<file path="src/rtl/mem_access_ctrl.sv">
// Data-memory access sequencer for the EX/MEM stage: req/ack handshake, byte lanes, load extension.
// Optional MISALIGN_TRAP_EN traps misaligned halfword/word accesses instead of truncating the address.
module mem_access_ctrl #(
  parameter int WIDTH   = 32,
  parameter int TIMEOUT = 16
) (
  input  logic             clk,
  input  logic             reset,
  input  logic             mem_en,
  input  logic             Mem_rw_mem,
  input  logic [2:0]       size_type_mem,
  input  logic [WIDTH-1:0] ALU_out,
  input  logic [WIDTH-1:0] Data_B_out,
  output logic             dmem_req,
  output logic             dmem_we,
  output logic [WIDTH-1:0] dmem_addr,
  output logic [WIDTH-1:0] dmem_wdata,
  output logic [3:0]       dmem_be,
  input  logic             dmem_ack,
  input  logic [WIDTH-1:0] dmem_rdata,
  output logic [WIDTH-1:0] load_data,
  output logic             load_valid,
  output logic             stall,
  output logic             bus_err,
  output logic             misalign_err
);

  localparam int CNT_W = $clog2(TIMEOUT) + 1;

  typedef enum logic [2:0] {
    S_IDLE  = 3'd0,
    S_BUSY  = 3'd1,
    S_DONE  = 3'd2,
    S_ABORT = 3'd3,
    S_TRAP  = 3'd4
  } state_t;

  state_t           r_state;
  state_t           w_next;
  logic [CNT_W-1:0] r_cnt;
  logic [2:0]       r_size;
  logic [1:0]       r_off;
  logic             r_req;
  logic             r_we;
  logic [WIDTH-1:0] r_addr;
  logic [WIDTH-1:0] r_wdata;
  logic [3:0]       r_be;
  logic [WIDTH-1:0] r_load_data;
  logic             r_load_valid;
  logic             r_bus_err;

  logic [1:0]       w_off;
  logic [3:0]       w_be;
  logic [WIDTH-1:0] w_wdata;
  logic             w_trap;
  logic             w_stall;
  logic [7:0]       w_lane8;
  logic [15:0]      w_lane16;
  logic [WIDTH-1:0] w_ext;

  // Request decode: lane offset (low bits forced for h/w), byte enables and replicated store data
  always_comb begin
    w_off   = 2'b00;
    w_be    = 4'b1111;
    w_wdata = Data_B_out;
    case (size_type_mem[1:0])
      2'b00: begin
        w_off   = ALU_out[1:0];
        w_be    = 4'b0001 << ALU_out[1:0];
        w_wdata = {(WIDTH/8){Data_B_out[7:0]}};
      end
      2'b01: begin
        w_off   = {ALU_out[1], 1'b0};
        w_be    = 4'b0011 << {ALU_out[1], 1'b0};
        w_wdata = {(WIDTH/16){Data_B_out[15:0]}};
      end
      default: begin
        w_off   = 2'b00;
        w_be    = 4'b1111;
        w_wdata = Data_B_out;
      end
    endcase
  end

`ifdef MISALIGN_TRAP_EN
  logic w_misalign;
  logic r_misalign_err;

  // Misalignment detect: halfword on odd byte, word on any non-zero offset
  always_comb begin
    w_misalign = 1'b0;
    case (size_type_mem[1:0])
      2'b00:   w_misalign = 1'b0;
      2'b01:   w_misalign = ALU_out[0];
      default: w_misalign = (ALU_out[1:0] != 2'b00);
    endcase
    w_trap = mem_en & w_misalign;
  end

  // Misalign pulse register
  always_ff @(posedge clk) begin
    if (reset) begin
      r_misalign_err <= 1'b0;
    end else begin
      r_misalign_err <= (w_next == S_TRAP);
    end
  end
  assign misalign_err = r_misalign_err;
`else
  assign w_trap       = 1'b0;
  assign misalign_err = 1'b0;
`endif

  // Next-state logic and combinational pipeline stall
  always_comb begin
    w_next  = r_state;
    w_stall = 1'b0;
    case (r_state)
      S_IDLE: begin
        w_stall = mem_en;
        if (mem_en) begin
          w_next = w_trap ? S_TRAP : S_BUSY;
        end else begin
          w_next = S_IDLE;
        end
      end
      S_BUSY: begin
        w_stall = 1'b1;
        if (dmem_ack) begin
          w_next = S_DONE;
        end else if (r_cnt == CNT_W'(TIMEOUT - 1)) begin
          w_next = S_ABORT;
        end else begin
          w_next = S_BUSY;
        end
      end
      S_DONE:  w_next = S_IDLE;
      S_ABORT: w_next = S_IDLE;
      S_TRAP:  w_next = S_IDLE;
      default: w_next = S_IDLE;
    endcase
    if (reset) begin
      w_stall = 1'b0;
    end else begin
      w_stall = w_stall;
    end
  end

  // State register and BUSY-cycle counter
  always_ff @(posedge clk) begin
    if (reset) begin
      r_state <= S_IDLE;
      r_cnt   <= '0;
    end else begin
      r_state <= w_next;
      if (r_state == S_BUSY && w_next == S_BUSY) begin
        r_cnt <= r_cnt + CNT_W'(1);
      end else begin
        r_cnt <= '0;
      end
    end
  end

  // Load lane select and extension from the latched size/offset
  always_comb begin
    w_lane8  = dmem_rdata[7:0];
    w_lane16 = r_off[1] ? dmem_rdata[31:16] : dmem_rdata[15:0];
    case (r_off)
      2'b00:   w_lane8 = dmem_rdata[7:0];
      2'b01:   w_lane8 = dmem_rdata[15:8];
      2'b10:   w_lane8 = dmem_rdata[23:16];
      2'b11:   w_lane8 = dmem_rdata[31:24];
      default: w_lane8 = dmem_rdata[7:0];
    endcase
    case (r_size)
      3'b000:  w_ext = {{(WIDTH-8){w_lane8[7]}}, w_lane8};
      3'b100:  w_ext = {{(WIDTH-8){1'b0}}, w_lane8};
      3'b001:  w_ext = {{(WIDTH-16){w_lane16[15]}}, w_lane16};
      3'b101:  w_ext = {{(WIDTH-16){1'b0}}, w_lane16};
      default: w_ext = dmem_rdata;
    endcase
  end

  // Registered memory-side outputs, request latch and load result
  always_ff @(posedge clk) begin
    if (reset) begin
      r_req        <= 1'b0;
      r_we         <= 1'b0;
      r_addr       <= '0;
      r_wdata      <= '0;
      r_be         <= 4'b0000;
      r_size       <= 3'b000;
      r_off        <= 2'b00;
      r_load_data  <= '0;
      r_load_valid <= 1'b0;
      r_bus_err    <= 1'b0;
    end else begin
      r_req        <= (w_next == S_BUSY);
      r_load_valid <= (r_state == S_BUSY) && dmem_ack && !r_we;
      r_bus_err    <= (w_next == S_ABORT);
      if (r_state == S_IDLE && w_next == S_BUSY) begin
        r_we    <= Mem_rw_mem;
        r_addr  <= {ALU_out[WIDTH-1:2], 2'b00};
        r_wdata <= w_wdata;
        r_be    <= w_be;
        r_size  <= size_type_mem;
        r_off   <= w_off;
      end
      if (r_state == S_BUSY && dmem_ack && !r_we) begin
        r_load_data <= w_ext;
      end
    end
  end

  assign dmem_req   = r_req;
  assign dmem_we    = r_we;
  assign dmem_addr  = r_addr;
  assign dmem_wdata = r_wdata;
  assign dmem_be    = r_be;
  assign load_data  = r_load_data;
  assign load_valid = r_load_valid;
  assign bus_err    = r_bus_err;
  assign stall      = w_stall;

endmodule
</file>
<file path="config.mk">
export PLATFORM = asap7
export DESIGN_NAME = mem_access_ctrl
export DESIGN_NICKNAME = d
export VERILOG_FILES = /design/src/rtl/mem_access_ctrl.sv
export SDC_FILE = /design/constraint.sdc
export NUM_CORES = 1
export LEC_CHECK = 0
export BUFFER_PORTS_ARGS = -buffer_cell BUFx4_ASAP7_75t_R
export CORE_ASPECT_RATIO = 0.75
export CORE_MARGIN = 1
export CORE_UTILIZATION = 45
export CORNER = BC
export DETAILED_ROUTE_END_ITERATION = 6
export PLACE_DENSITY = 0.69
export SETUP_SLACK_MARGIN = 2.0
export SKIP_CTS_REPAIR_TIMING = 1
export SYNTH_ARGS = -nofsm -noshare
export SYNTH_HDL_FRONTEND = slang
export SYNTH_SLANG_ARGS = --single-unit
</file>
<file path="constraint.sdc">
# times in ps, capacitances in fF
create_clock -name clk -period 183 [get_ports clk]
set_input_delay 36.6 -clock clk [delete_from_list [all_inputs] [get_ports clk]]
set_output_delay 36.6 -clock clk [all_outputs]
set_load 1 [all_outputs]
</file>
==> out/qor.csv, run 1 <==
stage,metric,value,unit
power_and_ir_drop,comb_power_share,0.236,
yosys,synth_xor_area_frac,0.001882,
cts,clk_path_buf_depth,2,
sta,totalNegativeSetupSlack,-183.1,ps
worst_hold_path,hp-class,in -> reg,
floorplanning,core,183.7,µm²
cts,clockRootBuffer,BUFx4,
yosys,syn-instance-count,662,
worst_setup_path,required,146,ps
sta,hold_violations,0,
detailed_routing,wl_m4,291,µm
detailed_routing,vias,7134,
yosys,yosysWarnings,1,
layout,final_cell_mix,"BUFx4 (206), INVx1 (118), DFFHQNx1 (112), OA211x2 (102), AO21x1 (53)",
sta,drv_slew,0,
global_routing,overflow,0,
floorplanning,design.die.area,249.0,µm²
detailed_routing,wire_per_inst,2.287,µm
layout,design_area,114.6,µm²
placed_design,hpwl,1690,µm
layout,fill_cells,949,
worst_setup_path,slowest_delay,38,ps
layout,nets,982,
yosys,synth_cell_type_count,32,
yosys,ys_seq_area_frac,0.3901,
worst_setup_path,worstSetupStartpointType,register,
detailed_routing,vias_per_cell,7.302,
power_and_ir_drop,leakage,74.36,nW
cts,cts.sinks,114,
power_and_ir_drop,pwr-share-clk,0.397,
sta,relSlewSlack,0.7922,
layout,multi_input_area,41.52,µm²
worst_setup_path,cp_slowest_cell,DFFHQNx1,
layout,num_antenna_cells,0,
sta,whs,8.358,ps
detailed_routing,wirelength_m2,869,µm
power_and_ir_drop,p_per_area,25440,nW/µm²
yosys,ys_async_sr_fraction,0,
yosys,ys_ff_latch,114,
layout,areaGrowthSynthToFinish,34.48,%
sta,finalClockSkew,5.964,ps
sta,rsz0062_at_grt,true,
sta,final.period_utilization,1.074,
sta,timing.final.ws_setup,-13.46,ps
power_and_ir_drop,vdd_drop_max,11.38,mV
placed_design,io_buffers,206,
outcome,status,finished with violations,
global_routing,grt_pass1_vias,6759,
floorplanning,die_h,13.92,µm
placed_design,dpl_cell_area,108.1,µm²
yosys,synth_adder_area_share,0,
sta,fmax,5090,MHz
worst_setup_path,crit_chain,"BUFx3, OA211x2, BUFx6f",
global_routing,grt_max_degree,43,
worst_setup_path,crit_arrival,160,ps
floorplanning,row_count,43,
worst_setup_path,cp_max_fo,4,
sta,worst_pin_slew,66.48,ps
floorplanning,initial_core_util,0.4639,
detailed_routing,drcViolationCount,0,
floorplanning,io_pins,210,
detailed_routing,routed_wl,2234,µm
placed_design,gp_congestion,0.5559,
floorplanning,die_width,17.89,µm
detailed_routing,wl_m3,965,µm
cts,cts_tree,done,
global_routing,grt_first_pass_wirelength,3420,µm
cts,clk_latency,63,ps
yosys,synth_simple_gate_area_frac,0.1181,
cts,cts-htree-levels,4,
detailed_routing,drt_first_pass_iters,4,
sta,final.min_clock_period,196.5,ps
cts,path_clk_slew,11,ps
detailed_routing,detail-route-antenna-nets,0,
yosys,synth_comb_area_leader,compound AO/OA/AOI/OAI gates,
power_and_ir_drop,p_sw,0.7393,mW
yosys,synth_compound_area_frac,0.3670,
power_and_ir_drop,sw_frac_of_total,0.2536,
power_and_ir_drop,intPower,2.175,mW
yosys,syn_area,85.21,µm²
flow_run,max_cap_violations,0,
detailed_routing,drt_iter0_markers,249,
worst_setup_path,cp-end-kind,output port,
yosys,avgSynthCellArea,0.1287,µm²
cts,cts_made_buffers,17,
yosys,synth_flop_cell,DFFHQNx1,
sta,setup_viol_count_final,42,
layout,ff_latch_area,33.27,µm²
outcome,violations,negative setup slack,
power_and_ir_drop,seqPwrFrac,0.368,
global_routing,grtUsageTotal,0.1070,
layout,final_core_util,0.6238,
layout,drive_above_1_share,0.5556,
layout,final_common_cell,BUFx4,
worst_setup_path,path_class,reg -> out,
## worst max-delay path, delay by kind of cell, from the launching register on
kind | cells | cell delay (ps)
DFF | 1 | 38
buffers and inverters | 2 | 32
AOI/OAI and AO/OA | 1 | 29
## flip-flops by register name, summed over array words and instances (netlist names)
name        count
r_size          3
r_cnt           5
r_state         2
load_valid      1
r_off           2
dmem_wdata     32
dmem_we         1
dmem_addr      30
load_data      32
dmem_be         4
dmem_req        1
bus_err         1
## final timing paths
kind	from	end	slack (ps)	depth (start not counted)
max	r_state[1]$_SDFF_PP0_	stall	-13	3
min	Data_B_out[19]	dmem_wdata[19]$_SDFFE_PP0P_	8	4
max reg2reg	r_state[0]$_SDFF_PP0_	load_data[8]$_SDFFE_PP0P_	-11	5
min reg2reg	r_cnt[3]$_SDFF_PP0_	r_cnt[3]$_SDFF_PP0_	36	1
## power by group through the flow
stage,logic (mW),clock network [mW],registers [mW]
finish,0.687,1.16,1.07
global route,0.714,1.20,1.07
CTS,0.676,1.16,1.07
detailed placement,0.673,0,1.10
global placement,0.667,0,1.10
floorplan,0.417,0,1.09
## logic make-up (layout without fill, tap and decap cells)
logic type | Yosys count | after routing
compound gates | 250 | 250
xor+xnor | 1 | 1
buf+inv | 183 | 410
other cells | 1 | 3
simple gates | 113 | 113
flops | 114 | 114
## cells in the mapped netlist, types with 8 or more instances
cell type	count	area share
OA211x2	102	0.14
AND2x2	22	0.023
NAND2x1	35	0.036
DFFHQNx1	114	0.39
AO31x2	17	0.047
BUFx3	14	0.014
AO21x1	53	0.054
OA21x2	19	0.023
BUFx2	41	0.035
AOI211x1	8	0.016
INVx1	118	0.061
AO221x1	35	0.060
OR2x2	33	0.034
## layer usage
layer / up-vias / share of wire / GRT usage
M7: - / 0 / 0
M6: 0 / 0 / 0
M5: 0 / 0.048 / 0.03805
M4: 125 / 0.13 / 0.05215
M3: 572 / 0.43 / 0.1889
M2: 3710 / 0.39 / 0.2495
M1: 2727 / - / -
## final cells by class
cell class	count	share of cell area
clock buffer	26	0.04224
clock inverter	6	0.004072
inverter	122	0.04733
multi-input combinational	364	0.3624
sequential	114	0.2904
tap	86	0.02189
tie	3	0.001145
timing repair buffer	256	0.2306
## per-stage QoR
stage / worst slack (ps) / power, mW / instances
global route: -19.96 / 2.986 / 977
detailed placement: -1.865 / 1.770 / 937
CTS: -45.53 / 2.911 / 969
finish: -13.46 / 2.915 / 977
floorplan: 7.966 / 1.506 / 664
global placement: -0.6372 / 1.764 / 937
(Power assumes the default switching activity.)
==> run 2, diff against run 1 <==
MAX_ROUTING_LAYER = M5   (was unset)
==> run 2 against run 1 <==
Effect of this change:
- the flow still finishes with violations (negative setup slack)
- register-to-register slack worse by 3 ps
- non-clock buffer count up 2
- final area up 1.6%
- die area unchanged
- clock skew down 2.9 ps
- hold slack better by 2.4 ps
- combinational power up 0.6%
- critical path depth up 3
- first-iteration DRC count down 31%
==> out/qor.csv, run 2 (same netlist as run 1, synthesis figures left out) <==
stage,metric,value,unit,change
outcome,status,finished with violations,,
outcome,violations,negative setup slack,,
floorplanning,design.die.area,249.0,µm²,unchanged
worst_setup_path,setup.worst_path.start,r_state[0]$_SDFF_PP0_,,
cts,path_clk_slew,11,ps,about the same
layout,nets,985,,+0.31%
power_and_ir_drop,p_per_area,27530,nW/µm²,+8.2%
floorplanning,die_width,17.89,µm,unchanged
sta,fmax,5078,MHz,-0.24%
placed_design,placed_cells,937,,unchanged
layout,drive_above_1_share,0.5570,,+0.001491
worst_setup_path,path_class,reg -> reg,,
sta,setup_viol_count_final,37,,-12%
layout,final_common_cell,BUFx4,,
detailed_routing,wl_m3,993,µm,+2.9%
floorplanning,row_count,43,,unchanged
worst_setup_path,crit_arrival,254,ps,+94 ps
cts,cts_tree,done,,
layout,final_core_util,0.6339,,+0.01016
worst_hold_path,hp-class,in -> reg,,
sta,final.period_utilization,1.076,,+0.002557
worst_setup_path,ff2ff_setup_slack,-14,ps,-3 ps
sta,relSlewSlack,0.8083,,+0.01601
cts,cts-htree-levels,4,,unchanged
layout,fill_cells,935,,-1.5%
layout,areaGrowthSynthToFinish,36.67,%,
placed_design,io_buffers,206,,unchanged
worst_setup_path,rr_worst_depth,6,,+1
placed_design,gp_congestion,0.6301,,+13%
global_routing,grtUsageTotal,0.1393,,+0.03230
placed_design,hpwl,1690,µm,about the same
worst_hold_path,min_from,Data_B_out[19],,
global_routing,grt_first_pass_wirelength,3431,µm,+0.32%
cts,clk_latency,61,ps,-2 ps
detailed_routing,drt_first_pass_iters,4,,unchanged
floorplanning,io_pins,210,,unchanged
sta,totalNegativeSetupSlack,-291.2,ps,-108.1 ps
sta,rsz0062_at_grt,true,,
cts,clk_path_buf_depth,2,,unchanged
worst_setup_path,worstSetupStartpointType,register,,
sta,timing.final.ws_setup,-13.93,ps,-0.4679 ps
worst_setup_path,cp_max_fo,7,,+3
worst_setup_path,worstReg2RegEnd,load_data[11]$_SDFFE_PP0P_,,
detailed_routing,detail-route-antenna-nets,0,,unchanged
detailed_routing,vias,7222,,+1.2%
sta,hold_violations,0,,unchanged
layout,design_area,116.5,µm²,+1.6%
detailed_routing,wl_m4,308,µm,+5.8%
cts,cts.sinks,114,,unchanged
power_and_ir_drop,vdd_drop_max,13.74,mV,+21%
worst_setup_path,cp-end-kind,register,,
sta,worst_pin_slew,61.36,ps,-5.124 ps
floorplanning,initial_core_util,0.4639,,unchanged
global_routing,overflow,0,,unchanged
flow_run,max_cap_violations,0,,unchanged
power_and_ir_drop,leakage,76.45,nW,+2.8%
worst_setup_path,rr_startpoint,r_state[0]$_SDFF_PP0_,,
layout,num_antenna_cells,0,,unchanged
global_routing,grt_max_degree,43,,unchanged
sta,final.min_clock_period,196.9,ps,+0.4679 ps
worst_setup_path,required,240,ps,+94 ps
global_routing,grt_pass1_vias,6790,,+0.46%
cts,cts_made_buffers,17,,unchanged
detailed_routing,wire_per_inst,2.321,µm,+1.5%
worst_setup_path,cp-endpoint,load_data[11]$_SDFFE_PP0P_,,
layout,final_cell_mix,"BUFx4 (206), INVx1 (118), DFFHQNx1 (113), OA211x2 (102), AO21x1 (53)",,
cts,clockRootBuffer,BUFx4,,
detailed_routing,vias_per_cell,7.369,,+0.92%
detailed_routing,routed_wl,2275,µm,+1.8%
floorplanning,core,183.7,µm²,unchanged
placed_design,dp_slack,-1.743,ps,+0.1221 ps
sta,finalClockSkew,3.077,ps,-2.887 ps
layout,finalNonFillerCells,980,,+0.31%
detailed_routing,drt_iter0_markers,173,,-31%
detailed_routing,wirelength_m2,860,µm,-1.0%
detailed_routing,drcViolationCount,0,,unchanged
placed_design,dpl_cell_area,108.1,µm²,unchanged
sta,drv_slew,0,,unchanged
floorplanning,die_h,13.92,µm,unchanged
-- run 2: cell count changes in the layout (fill, tap and decap cells not counted), sizes merged --
cell  change
OR4       +1
INV       -5
BUF       +7
-- run 2: area by class of cell --
| class | count | area (µm²) | area share |
|---|---|---|---|
| Tie cell | 3 | 0.1312 | 0.001127 |
| Inverter | 122 | 5.424 | 0.04658 |
| Clock buffer | 31 | 6.692 | 0.05747 |
| Timing Repair Buffer | 258 | 26.59 | 0.2284 |
| Clock inverter | 1 | 0.07290 | 0.0006260 |
| Tap cell | 86 | 2.508 | 0.02154 |
| Multi-Input combinational cell | 365 | 41.77 | 0.3587 |
| Sequential cell | 114 | 33.26 | 0.2856 |
-- run 2: power breakdown --
group          switching, mW  internal [mW]
clock                  0.413           1.03
combinational          0.289          0.401
sequential            0.0336           1.04
total                  0.736           2.47
-- run 2: routing by layer --
layer  global-route usage  part of all wire
M2                 0.2497              0.38
M3                 0.1927              0.44
M4                0.04792              0.14
M5                0.03739             0.049
M6                      -                 0
M7                      -                 0
-- run 2: worst min-delay path by stage --
stage | end | slack, ps | depth (start not counted)
after floorplan | r_cnt[3]$_SDFF_PP0_ | 35 | 1
after global placement | r_cnt[3]$_SDFF_PP0_ | 36 | 1
after detailed placement | r_cnt[3]$_SDFF_PP0_ | 36 | 1
after CTS | r_size[2]$_SDFFE_PP0P_ | -0.09 | 2
after global routing | dmem_wdata[19]$_SDFFE_PP0P_ | 7 | 4
final | dmem_wdata[19]$_SDFFE_PP0P_ | 11 | 4
-- run 2: critical path, cell delays in order (launching register included) --
cell and delay (ps):
DFFHQNx2 49, BUFx3 19, BUFx6f 13, OR4x2 41
BUFx6f 23, AO221x1 22, OA211x2 22
-- run 2: metrics by stage --
step / hold WS [ps] / power, mW
finish: 10.79 / 3.205
global route: 6.655 / 3.280
CTS: -0.08515 / 3.199
detailed placement: 36.40 / 1.769
global placement: 36.09 / 1.764
floorplan: 35.06 / 1.506
==> run 3, diff against run 2 <==
ABC_AREA = 1   (was unset)
PLACE_DENSITY = 0.7   (was 0.69)
==> run 3 against run 2 <==
Effect of this change:
- the run still ends with negative setup slack unresolved
- register-to-register slack gained 22 ps
- sequential power is essentially flat
- final cell count grew 9.2%
- clock skew rose by 1.1 ps
- synthesized cell count rose by 4.5%
- routed wire length decreased by 7.1%
- area after synthesis shrank 3.6%
- core utilization is 1.2 points higher
- largest power group unchanged
==> out/qor.csv, run 3 <==
stage,metric,value,unit,change
power_and_ir_drop,p_per_area,26570,nW/µm²,-3.5%
cts,path_clk_slew,10,ps,about the same
yosys,synth_area_leaders,"DFFHQNx1 (40%), OA21x2 (13%), AOI21x1 (9.1%), AO21x1 (8.5%), INVx1 (7.1%)",,
worst_setup_path,worstReg2RegEnd,load_data[30]$_SDFFE_PP0P_,,
worst_setup_path,worstSetupStartpointType,register,,
worst_setup_path,cp_slowest_cell,DFFHQNx1,,
yosys,avgSynthCellArea,0.1187,µm²,-7.8%
power_and_ir_drop,seqPwrFrac,0.347,,+0.013
floorplanning,core,180.6,µm²,-1.7%
yosys,synth_top_area_share,0.4048,,+0.01469
flow_run,max_cap_violations,0,,unchanged
yosys,synth_top_area_cell,DFFHQNx1,,
detailed_routing,drt_first_pass_iters,4,,unchanged
global_routing,grt_pass1_vias,6517,,-4.0%
global_routing,grt_max_degree,50,,+16%
layout,final_core_util,0.6461,,+0.01214
worst_setup_path,cp-end-kind,output port,,
placed_design,hpwl,1570,µm,-7.1%
outcome,status,finished with violations,,
floorplanning,design.die.area,241.1,µm²,-3.2%
sta,worst_pin_slew,99.73,ps,+38.37 ps
detailed_routing,detail-route-antenna-nets,0,,unchanged
sta,final.min_clock_period,224.3,ps,+27.42 ps
floorplanning,die_h,13.70,µm,-1.6%
placed_design,gp_congestion,0.6250,,-0.81%
floorplanning,io_pins,210,,unchanged
worst_hold_path,holdPathEnd,r_off[1]$_SDFFE_PP0P_,,
sta,fmax,4457,MHz,-12%
sta,timing.final.ws_setup,-41.35,ps,-27.42 ps
layout,nets,1077,,+9.3%
placed_design,placed_cells,967,,+3.2%
floorplanning,initial_core_util,0.4548,,-0.009068
detailed_routing,drcViolationCount,0,,unchanged
placed_design,dp_slack,0.8177,ps,+2.561 ps
layout,final_common_cell,BUFx4,,
cts,clockRootBuffer,BUFx4,,
yosys,ys_ff_latch,114,,unchanged
placed_design,dpl_cell_area,105.0,µm²,-2.9%
yosys,yosysWarnings,1,,unchanged
sta,final.period_utilization,1.226,,+0.1498
sta,setup_viol_count_final,1,,-97%
cts,cts_tree,done,,
global_routing,grt_first_pass_wirelength,3198,µm,-6.8%
power_and_ir_drop,intPower,2.329,mW,-5.7%
worst_hold_path,hp-class,in -> reg,,
power_and_ir_drop,p_sw,0.7701,mW,+4.6%
layout,drive_above_1_share,0.4807,,-0.07636
power_and_ir_drop,pwr-share-clk,0.420,,-0.030
layout,num_antenna_cells,0,,unchanged
sta,rsz0062_at_grt,true,,
worst_setup_path,cp_max_fo,4,,-3
detailed_routing,vias_per_cell,6.487,,-12%
worst_setup_path,required,146,ps,-94 ps
cts,clk_latency,62,ps,+2 ps
sta,totalNegativeSetupSlack,-41.35,ps,+249.8 ps
worst_hold_path,holdPathStages,3,,-1
sta,hold_violations,0,,unchanged
cts,cts-htree-levels,4,,unchanged
layout,areaGrowthSynthToFinish,42.06,%,
worst_setup_path,rr_worst_depth,8,,+2
yosys,synthTopCellsByCount,"INVx1 (133), DFFHQNx1 (114), OA21x2 (106)",,
sta,relSlewSlack,0.6883,,-0.1199
worst_setup_path,slowest_delay,44,ps,-4 ps
outcome,violations,negative setup slack,,
global_routing,overflow,0,,unchanged
worst_setup_path,ff2ff_setup_slack,8,ps,+22 ps
floorplanning,row_count,43,,unchanged
sta,drv_slew,0,,unchanged
worst_setup_path,crit_chain,"AND3x4, AO21x1, NAND2x1, INVx1, BUFx4f",,
global_routing,grtUsageTotal,0.1342,,-0.005101
layout,fill_cells,921,,-1.5%
yosys,syn-instance-count,692,,+4.5%
yosys,ys_seq_area_frac,0.4048,,+0.01469
sta,whs,1.996,ps,-8.793 ps
floorplanning,die_width,17.60,µm,-1.6%
yosys,syn_area,82.12,µm²,-3.6%
yosys,synth_flop_cell,DFFHQNx1,,
yosys,synth_most_common_cell,INVx1,,
cts,clk_path_buf_depth,2,,unchanged
worst_setup_path,rr_startpoint,r_off[1]$_SDFFE_PP0P_,,
power_and_ir_drop,leakage,73.50,nW,-3.9%
detailed_routing,vias,6941,,-3.9%
placed_design,io_buffers,206,,unchanged
layout,design_area,116.7,µm²,+0.18%
power_and_ir_drop,comb_power_share,0.232,,+0.016
worst_hold_path,min_from,ALU_out[1],,
power_and_ir_drop,vdd_drop_max,13.06,mV,-5.0%
yosys,ys_async_sr_fraction,0,,unchanged
power_and_ir_drop,power.total,3.099,mW,-3.3%
detailed_routing,routed_wl,2114,µm,-7.1%
power_and_ir_drop,sw_frac_of_total,0.2485,,+0.01876
layout,finalNonFillerCells,1070,,+9.2%
worst_setup_path,path_class,reg -> out,,
worst_setup_path,crit_arrival,188,ps,-66 ps
sta,finalClockSkew,4.162,ps,+1.084 ps
layout,final_cell_mix,"BUFx4 (206), INVx1 (132), DFFHQNx1 (114), OA21x2 (106), AO21x1 (80)",,
cts,cts.sinks,114,,unchanged
detailed_routing,drt_iter0_markers,109,,-37%
cts,cts_made_buffers,17,,unchanged
yosys,synth_cell_type_count,25,,-22%
detailed_routing,wire_per_inst,1.976,µm,-15%
## run 3: cell count changes after synthesis, sizes merged, moves of 16 or more
cell / change
NAND2: +16
AO21: +27
BUF: -17
AOI21: +63
OA21: +87
OA211: -94
OR2: -32
AO221: -35
NOR2: +40
AO31: -17
## run 3: layout make-up
| type | count | area, µm² | share of cell area |
|---|---|---|---|
| clock buffers | 26 | 5.730 | 0.04912 |
| clock inverters | 4 | 0.2916 | 0.002500 |
| inverters | 134 | 5.905 | 0.05062 |
| multi-input cells | 399 | 39.80 | 0.3412 |
| flip-flops and latches | 114 | 33.24 | 0.2850 |
| well taps | 86 | 2.508 | 0.02150 |
| tie cells | 3 | 0.1312 | 0.001125 |
| repair buffers | 304 | 29.04 | 0.2490 |
## run 3: worst max-delay path by stage
stage	from	to	depth (start not counted)
floorplan	r_off[1]$_SDFFE_PP0P_	load_data[21]$_SDFFE_PP0P_	8
detailed placement	mem_en	dmem_be[1]$_SDFFE_PP0P_	7
finish	r_state[1]$_SDFF_PP0_	stall	5
global placement	mem_en	dmem_be[0]$_SDFFE_PP0P_	7
CTS	r_state[1]$_SDFF_PP0_	stall	5
global route	r_state[1]$_SDFF_PP0_	stall	5
## run 3: worst max-delay path: cells and delay by family (launching register included)
kind | cells | cell delay [ps]
AOI/OAI and AO/OA | 1 | 20
DFF | 1 | 44
and+or+nand+nor | 2 | 39
buffers and inverters | 2 | 23
## run 3: cells by family after synthesis
| logic type | Yosys count | synth area share |
|---|---|---|
| XOR/XNOR | 2 | 0.003906 |
| AND/OR/NAND/NOR | 127 | 0.1385 |
| buffers and inverters | 178 | 0.1127 |
| other | 1 | 0.0005327 |
| flip-flops | 114 | 0.4048 |
| AO/OA/AOI/OAI | 270 | 0.3395 |
## run 3: layer usage
metal,track usage,share of wire,wire [µm]
M2,0.2538,0.39,820
M3,0.1730,0.44,922
M4,0.04208,0.12,244
M5,0.04412,0.060,127
M6,-,0,0
M7,-,0,0
## run 3: power by group through the flow
stage	logic, mW	registers [mW]	clock network, mW
5_1_grt	0.751	1.08	1.34
4_1_cts	0.681	1.08	1.31
3_5_place_dp	0.678	1.10	0
2_1_floorplan	0.419	1.10	0
6_report	0.720	1.08	1.30
3_3_place_gp	0.675	1.10	0
